This design was run with a modified .lib file in place of the original IHP SG13G2 PDK's. Gate delays, capacitances and power were changed (see the excerpt below), so these are not the results of the original IHP SG13G2. The PDK's .lef, .gds and wire RC files are unchanged.

$ cat config.mk
export PLATFORM = ihp-sg13g2
export DESIGN_NAME = lfsr16_stream_ctrl
export DESIGN_NICKNAME = d
export VERILOG_FILES = /design/src/rtl/lfsr16_stream_ctrl.sv
export SDC_FILE = /design/constraint.sdc
export NUM_CORES = 1
export LEC_CHECK = 0
export BUFFER_PORTS_ARGS = -buffer_cell sg13g2_buf_2
export CORE_ASPECT_RATIO = 1.25
export CORE_UTILIZATION = 50
export DETAILED_ROUTE_END_ITERATION = 6
export LIB_FILES = /design/modified/sg13g2_stdcell_typ_1p20V_25C.lib
export PLACE_DENSITY_LB_ADDON = 0.2
export REMOVE_ABC_BUFFERS = 1
export SYNTH_ARGS = -nofsm -noshare
export SYNTH_HDL_FRONTEND = slang
export SYNTH_SLANG_ARGS = --single-unit
$ cat constraint.sdc
create_clock -name clk -period 1.3 [get_ports clk]
set_input_delay 0.13 -clock clk [delete_from_list [all_inputs] [get_ports clk]]
set_output_delay 0.13 -clock clk [all_outputs]
set_load 0.02 [all_outputs]
$ cat src/rtl/lfsr16_stream_ctrl.sv
// rtl/lfsr16_stream_ctrl.sv - bounded, flow-controlled 16-bit Fibonacci LFSR bit source
// Seeds the LFSR, produces nbits output bits and packs them MSB-first into WORD_W-bit stream words.
module lfsr16_stream_ctrl #(
    parameter int WORD_W = 8,
    parameter int CNT_W  = 24
) (
    input  logic              clk,
    input  logic              rst,
    input  logic              start,
    input  logic [15:0]       seed,
    input  logic [CNT_W-1:0]  nbits,
    input  logic              abort,
    output logic              busy,
    output logic              done,
    output logic [WORD_W-1:0] word_data,
    output logic              word_valid,
    input  logic              word_ready,
    output logic [15:0]       lfsr_state,
    output logic              period_wrap
);

    localparam int PK_W = $clog2(WORD_W) + 1;
    localparam logic [PK_W-1:0] PK_LAST = PK_W'(WORD_W - 1);
    localparam logic [PK_W-1:0] PK_FULL = PK_W'(WORD_W);

    localparam logic [1:0] S_IDLE  = 2'd0;
    localparam logic [1:0] S_RUN   = 2'd1;
    localparam logic [1:0] S_FLUSH = 2'd2;
    localparam logic [1:0] S_DONE  = 2'd3;

    logic [1:0]        state;
    logic [15:0]       loaded_seed;
    logic [CNT_W-1:0]  remaining;
    logic [PK_W-1:0]   pk_cnt;
    logic [WORD_W-1:0] pack;

    logic              out_bit;
    logic              fb;
    logic [15:0]       lfsr_next;
    logic [15:0]       seed_eff;
    logic [WORD_W:0]   pack_shift;
    logic [WORD_W-1:0] pack_next;
    logic [WORD_W-1:0] flush_word;
    logic              word_full;
    logic              out_free;
    logic              advance;

    // lfsr_state[15] is s[16]; taps s16,s15,s13,s4 map to bits 15,14,12,3.
    assign out_bit   = lfsr_state[15];
    assign fb        = lfsr_state[15] ^ lfsr_state[14] ^ lfsr_state[12] ^ lfsr_state[3];
    assign lfsr_next = {lfsr_state[14:0], fb};
    assign seed_eff  = (seed == 16'h0000) ? 16'h0001 : seed;

    assign pack_shift = {pack, out_bit};
    assign pack_next  = pack_shift[WORD_W-1:0];
    assign flush_word = pack << (PK_FULL - pk_cnt);

    assign word_full = (pk_cnt == PK_LAST);
    assign out_free  = !word_valid || word_ready;
    // Only the word-completing bit needs the output register, so stall just that one.
    assign advance   = (state == S_RUN) && (remaining != '0)
                       && !(word_full && word_valid && !word_ready);

    assign busy = (state == S_RUN) || (state == S_FLUSH);
    assign done = (state == S_DONE);

    always_ff @(posedge clk) begin
        if (rst) begin
            state       <= S_IDLE;
            lfsr_state  <= 16'h0001;
            loaded_seed <= 16'h0001;
            remaining   <= '0;
            pk_cnt      <= '0;
            pack        <= '0;
            word_data   <= '0;
            word_valid  <= 1'b0;
            period_wrap <= 1'b0;
        end else if (abort) begin
            state       <= S_IDLE;
            remaining   <= '0;
            pk_cnt      <= '0;
            pack        <= '0;
            word_valid  <= 1'b0;
            period_wrap <= 1'b0;
        end else begin
            period_wrap <= 1'b0;
            if (word_valid && word_ready) begin
                word_valid <= 1'b0;
            end

            case (state)
                S_IDLE: begin
                    if (start) begin
                        if (nbits != '0) begin
                            lfsr_state  <= seed_eff;
                            loaded_seed <= seed_eff;
                            remaining   <= nbits;
                            pk_cnt      <= '0;
                            pack        <= '0;
                            state       <= S_RUN;
                        end else begin
                            state <= S_DONE;
                        end
                    end
                end

                S_RUN: begin
                    if (advance) begin
                        lfsr_state  <= lfsr_next;
                        period_wrap <= (lfsr_next == loaded_seed);
                        remaining   <= remaining - CNT_W'(1);
                        if (word_full) begin
                            word_data  <= pack_next;
                            word_valid <= 1'b1;
                            pk_cnt     <= '0;
                            pack       <= '0;
                        end else begin
                            pack   <= pack_next;
                            pk_cnt <= pk_cnt + 1'b1;
                        end
                        // The last bit always leaves either a partial word or a fresh valid word.
                        if (remaining == CNT_W'(1)) begin
                            state <= S_FLUSH;
                        end
                    end
                end

                S_FLUSH: begin
                    if (pk_cnt != '0) begin
                        if (out_free) begin
                            word_data  <= flush_word;
                            word_valid <= 1'b1;
                            pk_cnt     <= '0;
                            pack       <= '0;
                        end
                    end else if (out_free) begin
                        state <= S_DONE;
                    end
                end

                default: begin
                    state <= S_IDLE;
                end
            endcase
        end
    end

endmodule

$ cat ihp-sg13g2_excerpts/config.mk
# From ihp-sg13g2/config.mk (excerpt)
# A value set with ?= is a default, which the design's own settings replace.
export DONT_USE_CELLS += \
sg13g2_lgcp_1 \
sg13g2_sighold \
sg13g2_slgcp_1 \
sg13g2_dfrbp_2
export MIN_ROUTING_LAYER    ?= Metal2
export MAX_ROUTING_LAYER    ?= Metal5
$ cat ihp-sg13g2_excerpts/tech.lef
# From ihp-sg13g2/lef/sg13g2_tech.lef (excerpt)
LAYER Metal1
  TYPE ROUTING ;
  DIRECTION HORIZONTAL ;
  PITCH 0.42 ;
  WIDTH 0.16 ;
END Metal1
LAYER Metal2
  TYPE ROUTING ;
  DIRECTION VERTICAL ;
  PITCH 0.48 ;
  WIDTH 0.20 ;
END Metal2
LAYER Metal3
  TYPE ROUTING ;
  DIRECTION HORIZONTAL ;
  PITCH 0.42 ;
  WIDTH 0.20 ;
END Metal3
LAYER Metal4
  TYPE ROUTING ;
  DIRECTION VERTICAL ;
  PITCH 0.48 ;
  WIDTH 0.20 ;
END Metal4
LAYER Metal5
  TYPE ROUTING ;
  DIRECTION HORIZONTAL ;
  PITCH 0.42 ;
  WIDTH 0.20 ;
END Metal5
# From ihp-sg13g2/lef/sg13g2_stdcell.lef (excerpt)
SITE CoreSite
  CLASS CORE ;
  SIZE 0.48 BY 3.78 ;
END CoreSite
$ cat ihp-sg13g2_excerpts/setRC.tcl
# From ihp-sg13g2/setRC.tcl (excerpt)
# kohm/um and pF/um, for estimates until the routed wires are extracted.
set_layer_rc -layer Metal2 -resistance 2.53519E-03 -capacitance 1.69121E-04
set_layer_rc -layer Metal3 -resistance 1.54329E-03 -capacitance 1.82832E-04
set_layer_rc -layer Metal4 -resistance 6.31424E-04 -capacitance 1.66454E-04
set_layer_rc -layer Metal5 -resistance 6.84051E-04 -capacitance 8.57431E-05
set_wire_rc -signal -resistance 2.07259E-03 -capacitance 1.73072E-04
set_wire_rc -clock -resistance 2.48603E-03 -capacitance 1.44812E-04
$ cat ihp-sg13g2_excerpts/modified/cells.lib
/* modified .lib (not the original values) */
/* Excerpt of the modified library that the flow read. Cells: for some kinds of gate, the type with
   the most total area after synthesis of run 1. Some cells of the worst setup path after layout of
   run 1 are included. Delay tables are given for some arcs of that path, cut to the rows and
   columns near its slews and loads. Where several tables fit an arc's edges, the slowest sets its
   delay; tables that set no delay on this path are left out. Further tables are examples, with
   their first few index points only. Other cells, attributes and tables are omitted. */
/* /design/modified/sg13g2_stdcell_typ_1p20V_25C.lib (modified) */
library (sg13g2_stdcell_typ_1p20V_25C) {
  delay_model : table_lookup;
  capacitive_load_unit (1,pf);
  leakage_power_unit : "1pW";
  time_unit : "1ns";
  voltage_unit : "1V";
  input_threshold_pct_fall : 50;
  input_threshold_pct_rise : 50;
  nom_voltage : 1.2;
  output_threshold_pct_fall : 50;
  output_threshold_pct_rise : 50;
  slew_lower_threshold_pct_fall : 20;
  slew_lower_threshold_pct_rise : 20;
  slew_upper_threshold_pct_fall : 80;
  slew_upper_threshold_pct_rise : 80;
  power_lut_template (POWER_7x7ds1) {
    variable_1 : input_transition_time;
    variable_2 : total_output_net_capacitance;
  }
  lu_table_template (TIMING_DELAY_7x7ds1) {
    variable_1 : input_net_transition;
    variable_2 : total_output_net_capacitance;
  }
  power_lut_template (passive_POWER_7x1ds1) {
    variable_1 : input_transition_time;
  }
  cell (sg13g2_a21oi_1) {
    area : 9.072;
    cell_leakage_power : 214.072;
    pin (Y) {
      direction : "output";
      function : "!((A1*A2)+B1)";
      max_capacitance : 0.3;
      internal_power () {
        related_pin : "B1";
        rise_power (POWER_7x7ds1) {
          index_1 ("0.0186, 0.0966, 0.174");
          index_2 ("0.001, 0.0234");
          values ( \
            "0.00134492, 0.00161325", \
            "0.00130927, 0.00146401", \
            "0.00140162, 0.0014181" \
          );
        }
      }
    }
    pin (A1) {
      direction : "input";
      capacitance : 0.00310434;
    }
    pin (A2) {
      direction : "input";
      capacitance : 0.00314097;
    }
    pin (B1) {
      direction : "input";
      capacitance : 0.00296464;
    }
  }
  cell (sg13g2_a22oi_1) {
    area : 10.8486;
    pin (Y) {
      direction : "output";
      function : "!((A1*A2)+(B1*B2))";
      max_capacitance : 0.3;
      timing () {
        related_pin : "B2";
        timing_sense : negative_unate;
        timing_type : combinational;
        when : "(A1 * !A2)";
        cell_fall (TIMING_DELAY_7x7ds1) {
          index_1 ("0.0186, 0.0966");
          index_2 ("0.001, 0.0234");
          values ( \
            "0.0211076, 0.0783899", \
            "0.0365087, 0.103956" \
          );
        }
      }
    }
    pin (A1) {
      direction : "input";
      capacitance : 0.00319672;
    }
    pin (A2) {
      direction : "input";
      capacitance : 0.00318856;
    }
    pin (B1) {
      direction : "input";
      capacitance : 0.00312901;
    }
    pin (B2) {
      direction : "input";
      capacitance : 0.00310585;
    }
  }
  cell (sg13g2_and2_1) {
    area : 9.072;
    cell_leakage_power : 298.614;
    pin (X) {
      direction : "output";
      function : "(A*B)";
      max_capacitance : 0.3;
      timing () {
        related_pin : "A";
        timing_sense : positive_unate;
        timing_type : combinational;
        cell_rise (TIMING_DELAY_7x7ds1) {
          index_1 ("0.0186, 0.0966");
          index_2 ("0.001, 0.0234, 0.039");
          values ( \
            "0.0457453, 0.0932066, 0.123362", \
            "0.0679562, 0.116089, 0.146192" \
          );
        }
      }
    }
    pin (A) {
      direction : "input";
      capacitance : 0.00188149;
    }
    pin (B) {
      direction : "input";
      capacitance : 0.00187673;
    }
  }
  cell (sg13g2_buf_1) {
    area : 7.2576;
    cell_leakage_power : 259.245;
    pin (X) {
      direction : "output";
      function : "A";
      max_capacitance : 0.3;
    }
    pin (A) {
      direction : "input";
      capacitance : 0.00167491;
    }
  }
  cell (sg13g2_buf_2) {
    area : 9.072;
    pin (X) {
      direction : "output";
      function : "A";
      max_capacitance : 0.6;
      timing () {
        related_pin : "A";
        timing_sense : positive_unate;
        timing_type : combinational;
        cell_rise (TIMING_DELAY_7x7ds1) {
          index_1 ("0.174, 0.3294");
          index_2 ("0.001, 0.0468");
          values ( \
            "0.120088, 0.194238", \
            "0.155848, 0.234311" \
          );
        }
      }
    }
    pin (A) {
      direction : "input";
      capacitance : 0.00193825;
    }
  }
  cell (sg13g2_dfrbpq_1) {
    area : 48.9888;
    cell_leakage_power : 1163.98;
    pin (Q) {
      direction : "output";
      function : "IQ";
      max_capacitance : 0.3;
    }
    pin (CLK) {
      direction : "input";
      capacitance : 0.00293586;
      internal_power () {
        rise_power (passive_POWER_7x1ds1) {
          index_1 ("0.0186, 0.0966");
          values ( \
            "0.00894791, 0.00863501" \
          );
        }
      }
    }
    pin (D) {
      direction : "input";
      capacitance : 0.0015048;
    }
    pin (RESET_B) {
      direction : "input";
      capacitance : 0.00539186;
    }
    ff (IQ,IQN) {
      clear : "RESET_B'";
      clocked_on : "CLK";
      next_state : "D";
    }
  }
  cell (sg13g2_dfrbpq_2) {
    area : 50.8032;
    pin (Q) {
      direction : "output";
      function : "IQ";
      max_capacitance : 0.6;
      timing () {
        related_pin : "CLK";
        timing_sense : non_unate;
        timing_type : rising_edge;
        cell_fall (TIMING_DELAY_7x7ds1) {
          index_1 ("0.0186, 0.0966, 0.174");
          index_2 ("0.001, 0.0468");
          values ( \
            "0.16346, 0.224586", \
            "0.200286, 0.261341", \
            "0.225094, 0.286144" \
          );
        }
      }
    }
    pin (CLK) {
      direction : "input";
      capacitance : 0.0029458;
    }
    pin (D) {
      direction : "input";
      capacitance : 0.00150868;
    }
    pin (RESET_B) {
      direction : "input";
      capacitance : 0.00543856;
    }
    ff (IQ,IQN) {
      clear : "RESET_B'";
      clocked_on : "CLK";
      next_state : "D";
    }
  }
  cell (sg13g2_inv_1) {
    area : 5.4432;
    cell_leakage_power : 117.816;
    pin (Y) {
      direction : "output";
      function : "!(A)";
      max_capacitance : 0.3;
      timing () {
        related_pin : "A";
        timing_sense : negative_unate;
        timing_type : combinational;
        cell_rise (TIMING_DELAY_7x7ds1) {
          index_1 ("0.0186, 0.0966, 0.174");
          index_2 ("0.001, 0.0234");
          values ( \
            "0.0162461, 0.0670686", \
            "0.0314684, 0.100629", \
            "0.0390728, 0.127214" \
          );
        }
      }
    }
    pin (A) {
      direction : "input";
      capacitance : 0.00278143;
    }
  }
  cell (sg13g2_mux2_1) {
    area : 18.144;
    cell_leakage_power : 490.215;
    pin (X) {
      direction : "output";
      function : "(!S*A0)+(S*A1)";
      max_capacitance : 0.3;
      timing () {
        related_pin : "A0";
        timing_sense : positive_unate;
        timing_type : combinational;
        cell_rise (TIMING_DELAY_7x7ds1) {
          index_1 ("0.0186, 0.0966");
          index_2 ("0.001, 0.0234");
          values ( \
            "0.0583219, 0.110455", \
            "0.0845385, 0.136917" \
          );
        }
      }
    }
    pin (A0) {
      direction : "input";
      capacitance : 0.00211322;
    }
    pin (A1) {
      direction : "input";
      capacitance : 0.0021923;
    }
    pin (S) {
      direction : "input";
      capacitance : 0.00383824;
    }
  }
  cell (sg13g2_nand2_1) {
    area : 7.2576;
    cell_leakage_power : 212.863;
    pin (Y) {
      direction : "output";
      function : "!(A*B)";
      max_capacitance : 0.3;
      internal_power () {
        related_pin : "B";
        rise_power (POWER_7x7ds1) {
          index_1 ("0.0186, 0.0966");
          index_2 ("0.001, 0.0234, 0.039");
          values ( \
            "0.00178388, 0.0019188, 0.00189623", \
            "0.00164437, 0.00179431, 0.00179907" \
          );
        }
      }
    }
    pin (A) {
      direction : "input";
      capacitance : 0.00213559;
    }
    pin (B) {
      direction : "input";
      capacitance : 0.00220381;
    }
  }
  cell (sg13g2_nand4_1) {
    area : 10.8864;
    pin (Y) {
      direction : "output";
      function : "!(A*B*C*D)";
      max_capacitance : 0.3;
      timing () {
        related_pin : "A";
        timing_sense : negative_unate;
        timing_type : combinational;
        cell_fall (TIMING_DELAY_7x7ds1) {
          index_1 ("0.0186, 0.0966");
          index_2 ("0.001, 0.0234");
          values ( \
            "0.0571422, 0.23621", \
            "0.0832838, 0.269501" \
          );
        }
      }
    }
    pin (A) {
      direction : "input";
      capacitance : 0.00212456;
    }
    pin (B) {
      direction : "input";
      capacitance : 0.00222765;
    }
    pin (C) {
      direction : "input";
      capacitance : 0.00224151;
    }
    pin (D) {
      direction : "input";
      capacitance : 0.00221951;
    }
  }
  cell (sg13g2_nor2_1) {
    area : 7.2576;
    cell_leakage_power : 155.067;
    pin (Y) {
      direction : "output";
      function : "!(A+B)";
      max_capacitance : 0.3;
    }
    pin (A) {
      direction : "input";
      capacitance : 0.00322312;
    }
    pin (B) {
      direction : "input";
      capacitance : 0.0030942;
    }
  }
  cell (sg13g2_nor4_2) {
    area : 21.7728;
    pin (Y) {
      direction : "output";
      function : "!(A+B+C+D)";
      max_capacitance : 0.6;
      timing () {
        related_pin : "B";
        timing_sense : negative_unate;
        timing_type : combinational;
        cell_rise (TIMING_DELAY_7x7ds1) {
          index_1 ("0.0186, 0.0966");
          index_2 ("0.001, 0.0468");
          values ( \
            "0.0936338, 0.335464", \
            "0.115959, 0.358959" \
          );
        }
      }
    }
    pin (A) {
      direction : "input";
      capacitance : 0.00610441;
    }
    pin (B) {
      direction : "input";
      capacitance : 0.00606019;
    }
    pin (C) {
      direction : "input";
      capacitance : 0.00601238;
    }
    pin (D) {
      direction : "input";
      capacitance : 0.00586601;
    }
  }
  cell (sg13g2_o21ai_1) {
    area : 9.072;
    cell_leakage_power : 300.137;
    pin (Y) {
      direction : "output";
      function : "!((A1+A2)*B1)";
      max_capacitance : 0.3;
      timing () {
        related_pin : "A1";
        timing_sense : negative_unate;
        timing_type : combinational;
        cell_rise (TIMING_DELAY_7x7ds1) {
          index_1 ("0.0186, 0.0966, 0.174");
          index_2 ("0.001, 0.0234");
          values ( \
            "0.0574837, 0.192319", \
            "0.0819995, 0.220188", \
            "0.0979402, 0.244038" \
          );
        }
      }
    }
    pin (A1) {
      direction : "input";
      capacitance : 0.00337155;
    }
    pin (A2) {
      direction : "input";
      capacitance : 0.0033406;
    }
    pin (B1) {
      direction : "input";
      capacitance : 0.00320963;
    }
  }
  cell (sg13g2_or2_1) {
    area : 9.072;
    cell_leakage_power : 321.706;
    pin (X) {
      direction : "output";
      function : "(A+B)";
      max_capacitance : 0.3;
      timing () {
        related_pin : "A";
        timing_sense : positive_unate;
        timing_type : combinational;
        cell_rise (TIMING_DELAY_7x7ds1) {
          index_1 ("0.0186, 0.0966");
          index_2 ("0.001, 0.0234, 0.039");
          values ( \
            "0.0315654, 0.068511, 0.0928334", \
            "0.052377, 0.0896157, 0.113968" \
          );
        }
      }
    }
    pin (A) {
      direction : "input";
      capacitance : 0.00264156;
    }
    pin (B) {
      direction : "input";
      capacitance : 0.00245792;
    }
  }
  cell (sg13g2_tiehi) {
    area : 7.2576;
    cell_leakage_power : 150.972;
    pin (L_HI) {
      direction : "output";
      function : "1";
    }
  }
  cell (sg13g2_xnor2_1) {
    area : 14.5152;
    cell_leakage_power : 494.708;
    pin (Y) {
      direction : "output";
      function : "!(A^B)";
      max_capacitance : 0.3;
      timing () {
        related_pin : "B";
        timing_sense : positive_unate;
        timing_type : combinational;
        when : "A";
        cell_rise (TIMING_DELAY_7x7ds1) {
          index_1 ("0.0966, 0.174");
          index_2 ("0.001, 0.0234");
          values ( \
            "0.0983244, 0.165289", \
            "0.119245, 0.187086" \
          );
        }
      }
    }
    pin (A) {
      direction : "input";
      capacitance : 0.00494718;
    }
    pin (B) {
      direction : "input";
      capacitance : 0.00447771;
    }
  }
}
(results with the modified .lib)
* The excerpt's cells in the synthesized netlist of run 1
** Cells by type
- dfrbpq_1 :: number 80, total area 3919.1 um^2
- a21oi_1 :: number 62, total area 562.5 um^2
- nand2_1 :: number 72, total area 522.5 um^2
- o21ai_1 :: number 55, total area 499.0 um^2
- mux2_1 :: number 25, total area 453.6 um^2
- nor2_1 :: number 44, total area 319.3 um^2
- xnor2_1 :: number 20, total area 290.3 um^2
- buf_1 :: number 37, total area 268.5 um^2
- a22oi_1 :: number 17, total area 184.4 um^2
- or2_1 :: number 14, total area 127.0 um^2
- and2_1 :: number 13, total area 117.9 um^2
- nand4_1 :: number 9, total area 98.0 um^2
- inv_1 :: number 16, total area 87.1 um^2
- nor4_2 :: number 4, total area 87.1 um^2
- buf_2 :: number 4, total area 36.3 um^2
- tiehi :: number 1, total area 7.3 um^2
- other types (21) :: number 144, total area 1936.0 um^2
- all cells :: number 617, total area 9515.9 um^2

* Cell delays on the worst setup path of the routed design of run 1
Extracted parasitics: loads include the wires, and delays are computed at the effective capacitance, not at the whole load.
** Launch
- Kind :: reg-to-reg
- Launch clock arrival :: 0.2588 ns
** Arc by arc
- dfrbpq_2 :: arc CLK -> Q, edges rise -> fall, input wire delay 0.0000 ns, input slew 0.0269 ns, fanout 4, load capacitance 0.0202 pF, arc delay 0.1928 ns
- nor4_2 :: arc B -> Y, edges fall -> rise, input wire delay 0.0004 ns, input slew 0.0427 ns, fanout 4, load capacitance 0.0180 pF, arc delay 0.1905 ns
- buf_2 :: arc A -> X, edges rise -> rise, input wire delay 0.0004 ns, input slew 0.1809 ns, fanout 3, load capacitance 0.0089 pF, arc delay 0.1345 ns
- nand4_1 :: arc A -> Y, edges rise -> fall, input wire delay 0.0001 ns, input slew 0.0371 ns, fanout 1, load capacitance 0.0064 pF, arc delay 0.1072 ns
- buf_4 :: arc A -> X, edges fall -> fall, input wire delay 0.0001 ns, input slew 0.1087 ns, fanout 5, load capacitance 0.0309 pF, arc delay 0.1271 ns
- nor4_2 :: arc C -> Y, edges fall -> rise, input wire delay 0.0006 ns, input slew 0.0403 ns, fanout 3, load capacitance 0.0170 pF, arc delay 0.1710 ns
- xnor2_1 :: arc B -> Y, edges rise -> rise, input wire delay 0.0003 ns, input slew 0.1736 ns, fanout 1, load capacitance 0.0036 pF, arc delay 0.1271 ns
- a22oi_1 :: arc B2 -> Y, edges rise -> fall, input wire delay 0.0000 ns, input slew 0.0830 ns, fanout 1, load capacitance 0.0048 pF, arc delay 0.0449 ns
- a21oi_1 :: arc A2 -> Y, edges fall -> rise, input wire delay 0.0000 ns, input slew 0.0469 ns, fanout 1, load capacitance 0.0022 pF, arc delay 0.0442 ns
** End of the path
- Arrival time :: 1.4000 ns
- Required time :: 1.4476 ns
- Path slack :: 0.0477 ns

(results with the modified .lib)
==> summary.txt, run 1 <==
Placement
  • DPL Wire Length: 15.4 mm
  • Port Buffers: 72
  • Placed Cells incl. Taps: 783
  • Routability cong.: around 0.54
  • Place WS: -0.0220 ns

Power and ir drop
  • Pwr dens: 513 nW/um^2
  • Power share of the clock group: 38.4%
  • Internal: 4.70 mW
  • Sequential share of power: between 40% and 50%
  • Switching part of the total: between 20% and 30%
  • P_leak: 1240 nW
  • VDD IR-drop max: 7.58 mV
  • NetSw: between 1 and 1.5 mW
  • Comb pwr share: 13.6%

Worst setup path
  • Critical Path RT: 1.45 ns
  • Setup crit start kind: flip-flop
  • Crit path arrival time: roughly 1.4 ns
  • Setup Crit Path Kind: reg -> reg
  • Crit. End Element: flip-flop
  • Max FO, Critical Path: 5

Route
  • Vias per cell: 5.95
  • Iter 0 DRT Violations: 266
  • Wire per inst: roughly 24 um
  • Post-DRT Antenna Nets: 0
  • Residual DRC: 0
  • Drt pass-1 iters: 4
  • Final WL: 20.0 mm
  • DR vias: 4903

Job
  • Maxcap violations: 0

CTS
  • CTS root buffer: buf_8
  • Clock Path Buffers: 2
  • Number of buffers created by CTS: 17
  • H-tree depth: 4
  • CTS tree: built
  • Clock Latency Late Sink: 0.27 ns
  • CTS sink count: 80
  • Clock transition at the registers of the reported paths: 0.03 ns

Global route
  • Global-route wire length before repair: 31.1 mm
  • Initial antenna violation count: 0
  • Total global routing overflow: 0
  • Total GRT Usage: 9.05%
  • Pin count of the biggest net entering global routing: 17
  • Vias in the first global route: between 4000 and 5000

STA
  • Least-Margin Pin Slew: 0.316 ns
  • Final setup fails: 0
  • Crit share post-route: 96.3%
  • Max-slew violations: 0
  • Max-fanout violation count: 1
  • Fmax achieved: 0.799 GHz
  • Post-route minimum period: 1.25 ns
  • RSZ-0062 raised after global routing: true
  • Slew HR: between 80 and 90%
  • Final worst-path setup slack: 0.0477 ns
  • Count of final hold-check violations: 0
  • Skew final: 0.00914 ns

Cells and area
  • Fraction of layout cells with a size suffix above 1: 18.9%
  • Nets@finish: 871
  • Number of diodes: 0
  • Most common cell after layout, fill and taps aside: buf_2
  • Final Util: a little over three fifths
  • Post-route insts no fill: around 820
  • Commonest cells after routing, fill and taps aside: 81 x buf_2, 80 x tiehi, 77 x buf_1
  • Area growth syn-to-layout: 22.3%

Floorplan
  • Height of the die: 189 um
  • IO Pins: 73
  • Row Count: 40
  • # Taps: 0
  • Die area: 30000 sq um
  • Initial Util: 51.2%
  • Die Span X: 158 um
  • Core Box Area: 18600 sq um

Logic synthesis
  • Ys flop type: dfrbpq_1
  • Share of the synthesized area in the top cell type: about 41%
  • Syn Area/Cell: around 15 sq um
  • Area contributors post-synth: dfrbpq_1 41%, a21oi_1 5.9%, nand2_1 5.5%, o21ai_1 5.2%, mux2_1 4.8%
  • Cell area after synthesis: about 9500 sq um
  • Seq cells post-synth: 80
  • Yosys warns: 1
  • Seq/Total Area, Yosys: 41.2%
  • Synth cell types: 37
  • Mapped Cells: just over 600
  • Leading area contributor after synthesis: dfrbpq_1

Hold path
  • Hold Crit Class: in -> reg

Outcome
  • Violated checks: fanout limit
  • Outcome: finished with violations
[stage by stage]
stage	hold WS, ns	power (mW)	TNS, ns	cell area [sq um]
after global routing	0.00132	6.21	-0.102	11600
after CTS	0.0141	5.96	0	11300
final	0.0352	5.98	0	11600
after detailed placement	0.264	3.63	-0.0883	10600
after floorplan	0.174	3.33	-28.91	9380
after global placement	0.260	3.61	0	10600
[layer usage]
layer | global-route usage (%) | vias to the layer above | wire [um]
Metal1 | - | 2547 | -
Metal2 | 23.4 | 2205 | 10900
Metal3 | 13.6 | 151 | 8310
Metal4 | 0.103 | 0 | 726
Metal5 | 0 | - | 0
[logic make-up (layout without fill, tap and decap cells)]
logic type             after synthesis  after routing  share of synthesized area (%)
multiplexers                        27             27                           5.57
AND/OR/NAND/NOR                    270            270                           26.9
XOR/XNOR                            22             22                           3.36
flip-flops                          80             80                           41.2
buffers and inverters               73            201                           8.43
AO/OA/AOI/OAI                      144            144                           14.5
other                                1             80                         0.0763
[cells in the mapped netlist (5+ instances only)]
cell       n
dfrbpq_1  80
nand2_1   72
a21oi_1   62
o21ai_1   55
nor2_1    44
buf_1     37
mux2_1    25
nand3_1   20
xnor2_1   20
nor4_1    18
a22oi_1   17
inv_1     16
nor3_1    16
nor3_2    16
nor2b_2   15
or2_1     14
and2_1    13
nand2b_1  11
nand4_1    9
buf_4      6
buf_8      6
nor2b_1    6
a21o_1     5
a221oi_1   5
[layout make-up]
type                    count  area [sq um]
tie cells                  80           581
fillers                   996          6940
flip-flops and latches     80          3930
inverters                  16          87.1
multi-input cells         463          4840
repair buffers            168          1460
clock buffers              17           749
[critical path, stage by stage (launching register included)]
cell      delay [ns]
dfrbpq_2        0.19
nor4_2          0.19
buf_2           0.13
nand4_1         0.11
buf_4           0.13
nor4_2          0.17
xnor2_1         0.13
a22oi_1         0.04
a21oi_1         0.04
[state kept, by name, indices dropped and copies added (netlist names)]
signal and cells:
remaining 24, lfsr_state 16, loaded_seed 16, pack 8, word_data 8, pk_cnt 4
state 2, period_wrap 1, word_valid 1
[path summary, 6_finish.rpt]
check | start | to | slack (ns) | cells past startpoint
worst max register to register | remaining[3]$_SDFFE_PP0P_ | remaining[18]$_SDFFE_PP0P_ | 0.05 | 8
worst max-delay path | remaining[3]$_SDFFE_PP0P_ | remaining[18]$_SDFFE_PP0P_ | 0.05 | 8
worst min register to register | loaded_seed[10]$_SDFFE_PP0P_ | loaded_seed[10]$_SDFFE_PP0P_ | 0.27 | 2
worst min-delay path | seed[4] | loaded_seed[4]$_SDFFE_PP0P_ | 0.04 | 3
[repair_timing]
item / in CTS / in global routing
endpoints found under the setup margin: 11 / 50
setup buffers: 0 / 21
gates resized for setup: 6 / 22
endpoints found under the hold margin: 0 / 3
hold buffers: 0 / 3
pin swaps: 0 / 10
[power by group through the flow]
stage               clock network (mW)  registers (mW)  logic [mW]
global placement                     0            2.89       0.723
global route                      2.43            2.88       0.897
CTS                               2.34            2.87       0.749
floorplan                            0            2.90       0.436
detailed placement                   0            2.89       0.738
finish                            2.29            2.87       0.810
Note: power is estimated with default switching activity, not from simulation.
==> run 2: changes to the inputs <==
Settings changed: CORE_UTILIZATION 50 to 35, SETUP_SLACK_MARGIN set to 0.1.
(results with the modified .lib)
==> run 2 against run 1 <==
Net effect:
- the run still ends with fanout limit unresolved
- fmax rose by 2.2%
- clock skew fell by 0.00050 ns
- sequential power barely moved
- hold slack got worse by 0.0023 ns
- setup slack improved by 0.027 ns
- combinational power rose by 10%
- sequential share of layout area fell by 1.1 points
- power rose by 1.6%
- wire length rose by 7.5%
- non-clock buffer count rose by 19
- register-to-register slack improved by 0.03 ns
- die area rose by 34%
- critical endpoint is now remaining[7]$_SDFFE_PP0P_
- largest cell class unchanged
- largest power group unchanged
==> summary.txt, run 2 (synthesis results as in run 1) <==
Floorplan
  • Core Box Area: 26600 sq um
  • Die Span X: 182 um
  • Height of the die: 219 um
  • Row Count: 48
  • IO Pins: 73
  • Die area: around 40000 sq um
  • # Taps: 0
  • Initial Util: 35.7%

Route
  • Wire per inst: about 25 um
  • Metal2 wire length: between 10 and 15 mm
  • DR vias: 4995
  • Metal4 Wirelength: approximately 640 um
  • Drt pass-1 iters: 4
  • Final WL: 21.5 mm
  • Iter 0 DRT Violations: 232
  • Post-DRT Antenna Nets: 0
  • Detail Route Metal3 WL: 8.59 mm
  • Residual DRC: 0
  • Vias per cell: 5.93

STA
  • Max-slew violations: 0
  • Post-route minimum period: 1.23 ns
  • Slew HR: 89.1%
  • Fmax achieved: 0.816 GHz
  • Final setup fails: 0
  • Count of final hold-check violations: 0
  • Skew final: between 0.008 and 0.009 ns
  • Least-Margin Pin Slew: 0.274 ns
  • Final worst-path setup slack: 0.0749 ns
  • Crit share post-route: 94.2%
  • Max-fanout violation count: 1
  • RSZ-0062 raised after global routing: true

Power and ir drop
  • P_leak: 2490 nW
  • Total power: 6.07 mW
  • VDD IR-drop max: 12.3 mV
  • Pwr dens: 506 nW/um^2

Global route
  • Total global routing overflow: 0
  • Global-route wire length before repair: approximately 34 mm
  • Pin count of the biggest net entering global routing: 17
  • Vias in the first global route: 5046
  • Initial antenna violation count: 0
  • Total GRT Usage: 7.28%

Outcome
  • Violated checks: fanout limit
  • Outcome: finished with violations

Worst setup path
  • Setup Crit Path Kind: reg -> reg
  • Critical Path RT: 1.44 ns
  • Setup crit start kind: flip-flop
  • Max FO, Critical Path: 5
  • Worst r2r path cells: 9
  • Crit path arrival time: 1.37 ns
  • Crit. End Element: flip-flop

Cells and area
  • Number of diodes: 0
  • Max reg flops: 24
  • Reg with most FFs: remaining
  • Commonest cells after routing, fill and taps aside: 100 x buf_2, 80 x tiehi, 78 x dfrbpq_1
  • Area growth syn-to-layout: 26.2%
  • Fillers: 1651
  • Final instance area: approximately 12000 sq um
  • Most common cell after layout, fill and taps aside: buf_2
  • Post-route insts no fill: 843
  • Biggest regs: remaining: 24 flops, lfsr_state: 16 flops, loaded_seed: 16 flops
  • Nets@finish: 890
  • Fraction of layout cells with a size suffix above 1: 21.9%
  • Final Util: a little under half

CTS
  • H-tree depth: 4
  • Clock transition at the registers of the reported paths: 0.03 ns
  • CTS tree: built
  • Clock Path Buffers: 2
  • CTS root buffer: buf_8
  • Number of buffers created by CTS: 17
  • CTS sink count: 80
  • Clock Latency Late Sink: 0.26 ns

Placement
  • Port Buffers: 72
  • DPL Wire Length: 17.0 mm
  • Place WS: a little over 0.05 ns
  • Routability cong.: ~0.51
  • Placed instance area: 10700 sq um
  • Placed Cells incl. Taps: 797

Hold path
  • Worst hold path depth: 3
  • Hold Crit Class: in -> reg

Job
  • Maxcap violations: 0
[run 2: worst max-delay path, cell delays in order (launching register included)]
cell and delay (ns):
dfrbpq_2 0.18, nor4_2 0.19, and4_1 0.14, a221oi_1 0.08, buf_2 0.11, buf_1 0.08, buf_2 0.09, o21ai_1 0.10
buf_1 0.10, a221oi_1 0.04
[run 2: repair_timing]
| action | in CTS | in global routing |
|---|---|---|
| hold endpoints to repair | 0 | 1 |
| pin swaps | 6 | 44 |
| resized for setup | 18 | 41 |
| setup buffers | 6 | 22 |
| setup endpoints to repair | 35 | 58 |
| hold buffers | 0 | 1 |
[run 2: cell type report]
cell class,count,area (sq um),share of cell area (%)
clock buffers,17,749,6.24
inverters,16,87.1,0.725
multi-input cells,463,4880,40.6
flip-flops and latches,80,3920,32.7
tie cells,80,581,4.84
repair buffers,187,1790,14.9
[run 2: per-layer routing]
| metal | GRT usage [%] | share of wire, % | up-vias |
|---|---|---|---|
| Metal1 | - | - | 2581 |
| Metal2 | 19.6 | 57 | 2296 |
| Metal3 | 10.5 | 40 | 116 |
| Metal4 | 0.0450 | 3.0 | 2 |
| Metal5 | 0 | 0.084 | - |
[run 2: per-stage QoR]
step / hold WS [ns] / setup TNS (ns)
after floorplan: 0.174 / -28.91
after global placement: 0.263 / 0
after detailed placement: 0.268 / 0
after CTS: 0.0155 / 0
after global routing: 0.000472 / -0.00109
final: 0.0329 / 0
[run 2: power breakdown]
part / switching [mW] / internal [mW]
combinational: 0.514 / 0.381
clock: 0.732 / 1.57
sequential: 0.0667 / 2.80
[run 2: worst paths after layout]
check                             startpoint                     endpoint  slack [ns]
setup / recovery   remaining[3]$_SDFFE_PP0P_    remaining[7]$_SDFFE_PP0P_        0.07
setup reg to reg   remaining[3]$_SDFFE_PP0P_    remaining[7]$_SDFFE_PP0P_        0.07
hold reg to reg   remaining[22]$_SDFFE_PP0P_   remaining[22]$_SDFFE_PP0P_        0.27
hold / removal                       seed[3]  loaded_seed[3]$_SDFFE_PP0P_        0.03
==> run 3: changes to the inputs <==
Settings changed: CTS_BUF_LIST set to sg13g2_buf_16.
(results with the modified .lib)
==> run 3 against run 2 <==
Net effect:
- the run still ends with fanout limit unresolved
- core utilization is 0.12 points lower
- non-clock buffer count is 5 lower
- setup slack worse by 0.0043 ns
- count of clock-buffer cells in the layout stayed put
- cell count is 0.59% lower
- die area stayed put
- via count is 0.64% higher
- wire length is 0.11% lower
- register-to-register slack hardly changed
==> summary.txt, run 3 (synthesis results as in run 1) <==
Outcome
  • Outcome: finished with violations
  • Violated checks: fanout limit

Cells and area
  • Most common cell after layout, fill and taps aside: buf_2
  • Area growth syn-to-layout: 25.8%
  • Multi-input logic area: 4880 sq um
  • Final Util: 44.9%
  • Max reg flops: 24
  • Post-route insts no fill: 838
  • Number of diodes: 0
  • Fraction of layout cells with a size suffix above 1: 22.4%
  • Reg with most FFs: remaining
  • Nets@finish: 885
  • Biggest regs: remaining: 24 flops, lfsr_state: 16 flops, loaded_seed: 16 flops
  • Fillers: 1649
  • Commonest cells after routing, fill and taps aside: 104 x buf_2, 80 x tiehi, 78 x dfrbpq_1
  • Register area: 3920 sq um

STA
  • Max-fanout violation count: 1
  • Final worst-path setup slack: 0.0706 ns
  • Post-route minimum period: 1.23 ns
  • Skew final: 0.00970 ns
  • Slew HR: around 89%
  • Crit share post-route: about 95%
  • Max-slew violations: 0
  • Final setup fails: 0
  • RSZ-0062 raised after global routing: true
  • Fmax achieved: about 0.81 GHz
  • Least-Margin Pin Slew: 0.269 ns
  • Count of final hold-check violations: 0
  • Min Hold Slack: 0.101 ns

Worst setup path
  • Setup crit start kind: flip-flop
  • Worst r2r src: remaining[3]$_SDFFE_PP0P_
  • R2r endpoint: lfsr_state[5]$_SDFFE_PP0P_
  • Slowest library cell on the worst path: dfrbpq_2
  • Crit. End Element: flip-flop
  • Crit path arrival time: 1.31 ns
  • Worst stage delay on the critical path: 0.18 ns
  • Max FO, Critical Path: 6
  • Reg2Reg Setup Slack: 0.07 ns
  • Worst r2r path cells: 9
  • Setup Crit Path Kind: reg -> reg
  • Critical Path RT: 1.38 ns
  • Worst-path cell chain: nor4_2 > and4_1 > a221oi_1 > o21ai_1 > buf_8 > buf_16 > buf_1 > nor2b_2 > nor3_2

Hold path
  • Hold Crit Class: in -> reg
  • Worst hold path depth: 3
  • Worst hold path startpoint: seed[10]
  • WHS Endpoint: loaded_seed[10]$_SDFFE_PP0P_

CTS
  • Number of buffers created by CTS: 17
  • Post-CTS Hold Fix Bufs: 0
  • Clock Latency Late Sink: 0.20 ns
  • Clock transition at the registers of the reported paths: 0.02 ns
  • CTS root buffer: buf_16
  • Clock Path Buffers: 2
  • H-tree depth: 4
  • CTS sink count: 80
  • CTS tree: built

Route
  • DR vias: 5027
  • Wire per inst: 25.6 um
  • Drt pass-1 iters: 4
  • Vias per cell: ~6
  • Residual DRC: 0
  • Post-DRT Antenna Nets: 0
  • Iter 0 DRT Violations: 276
  • Final WL: 21.4 mm

Floorplan
  • Height of the die: around 220 um
  • IO Pins: 73
  • Initial Util: between 30% and 40%
  • Row Count: 48
  • Die area: 40000 sq um
  • Die Span X: 182 um
  • Core Box Area: 26600 sq um
  • # Taps: 0

Global route
  • Initial antenna violation count: 0
  • Total GRT Usage: 7.28%
  • Vias in the first global route: between 5000 and 6000
  • Global-route wire length before repair: around 34 mm
  • Pin count of the biggest net entering global routing: 17
  • Total global routing overflow: 0

Placement
  • DPL Wire Length: 17.0 mm
  • Routability cong.: 0.506
  • Port Buffers: 72
  • Placed Cells incl. Taps: 797
  • Place WS: roughly 0.052 ns

Power and ir drop
  • Total power: 6.11 mW
  • VDD IR-drop max: 10.1 mV
  • P_leak: roughly 2500 nW
  • Pwr dens: roughly 500 nW/um^2

Job
  • Maxcap violations: 0
[run 3: cell types whose count changed in the layout (fill, tap and decap cells not counted), moves of 2 or more]
cell	change
nor2_1	-2
nor2_2	+2
buf_2	+4
buf_1	-5
buf_4	-3
[run 3: repair_timing]
action,CTS,global route
pin swaps,6,41
resized for setup,16,44
setup buffers,5,19
endpoints found under the setup margin,34,58
cloned,0,0
[run 3: layer usage]
layer   wire [um]  global-route usage [%]
Metal2      12000                    19.6
Metal4        811                  0.0450
Metal3       8630                    10.5
Metal5          7                       0
[run 3: stage by stage]
step            TNS [ns]  instance area, sq um
3_5_place_dp           0                 10700
5_1_grt        -0.000532                 12000
6_report               0                 12000
4_1_cts                0                 11600
2_1_floorplan     -28.91                  9380
3_3_place_gp           0                 10700
[run 3: critical path: cells and delay by family (launching register included)]
kind	cells	cell delay, ns
AO/OA/AOI/OAI	2	0.23
buffers and inverters	3	0.27
flip-flops	1	0.18
AND/OR/NAND/NOR	4	0.44
[run 3: cell type report]
class	count	share of cell area, %
multi-input cells	463	40.8
flip-flops and latches	80	32.8
repair buffers	182	14.5
clock buffers	17	6.44
tie cells	80	4.85
inverters	16	0.727
[run 3: how the worst max path moves through the flow]
stage,from,to,slack (ns),cells after the start
floorplan,state[0]$_SDFFE_PP0P_,lfsr_state[10]$_SDFFE_PP0P_,-0.80,5
global placement,remaining[19]$_SDFFE_PP0P_,lfsr_state[13]$_SDFFE_PP0P_,0.05,9
detailed placement,remaining[19]$_SDFFE_PP0P_,lfsr_state[8]$_SDFFE_PP0P_,0.05,9
CTS,remaining[1]$_SDFFE_PP0P_,remaining[19]$_SDFFE_PP0P_,0.1,8
global route,remaining[3]$_SDFFE_PP0P_,lfsr_state[0]$_SDFFE_PP1P_,-0.0005,8
finish,remaining[3]$_SDFFE_PP0P_,lfsr_state[5]$_SDFFE_PP0P_,0.07,9
[run 3: where the power goes]
| part | internal, mW | switching, mW |
|---|---|---|
| registers | 2.81 | 0.0663 |
| logic | 0.376 | 0.512 |
| clock network | 1.62 | 0.730 |
| total | 4.80 | 1.31 |
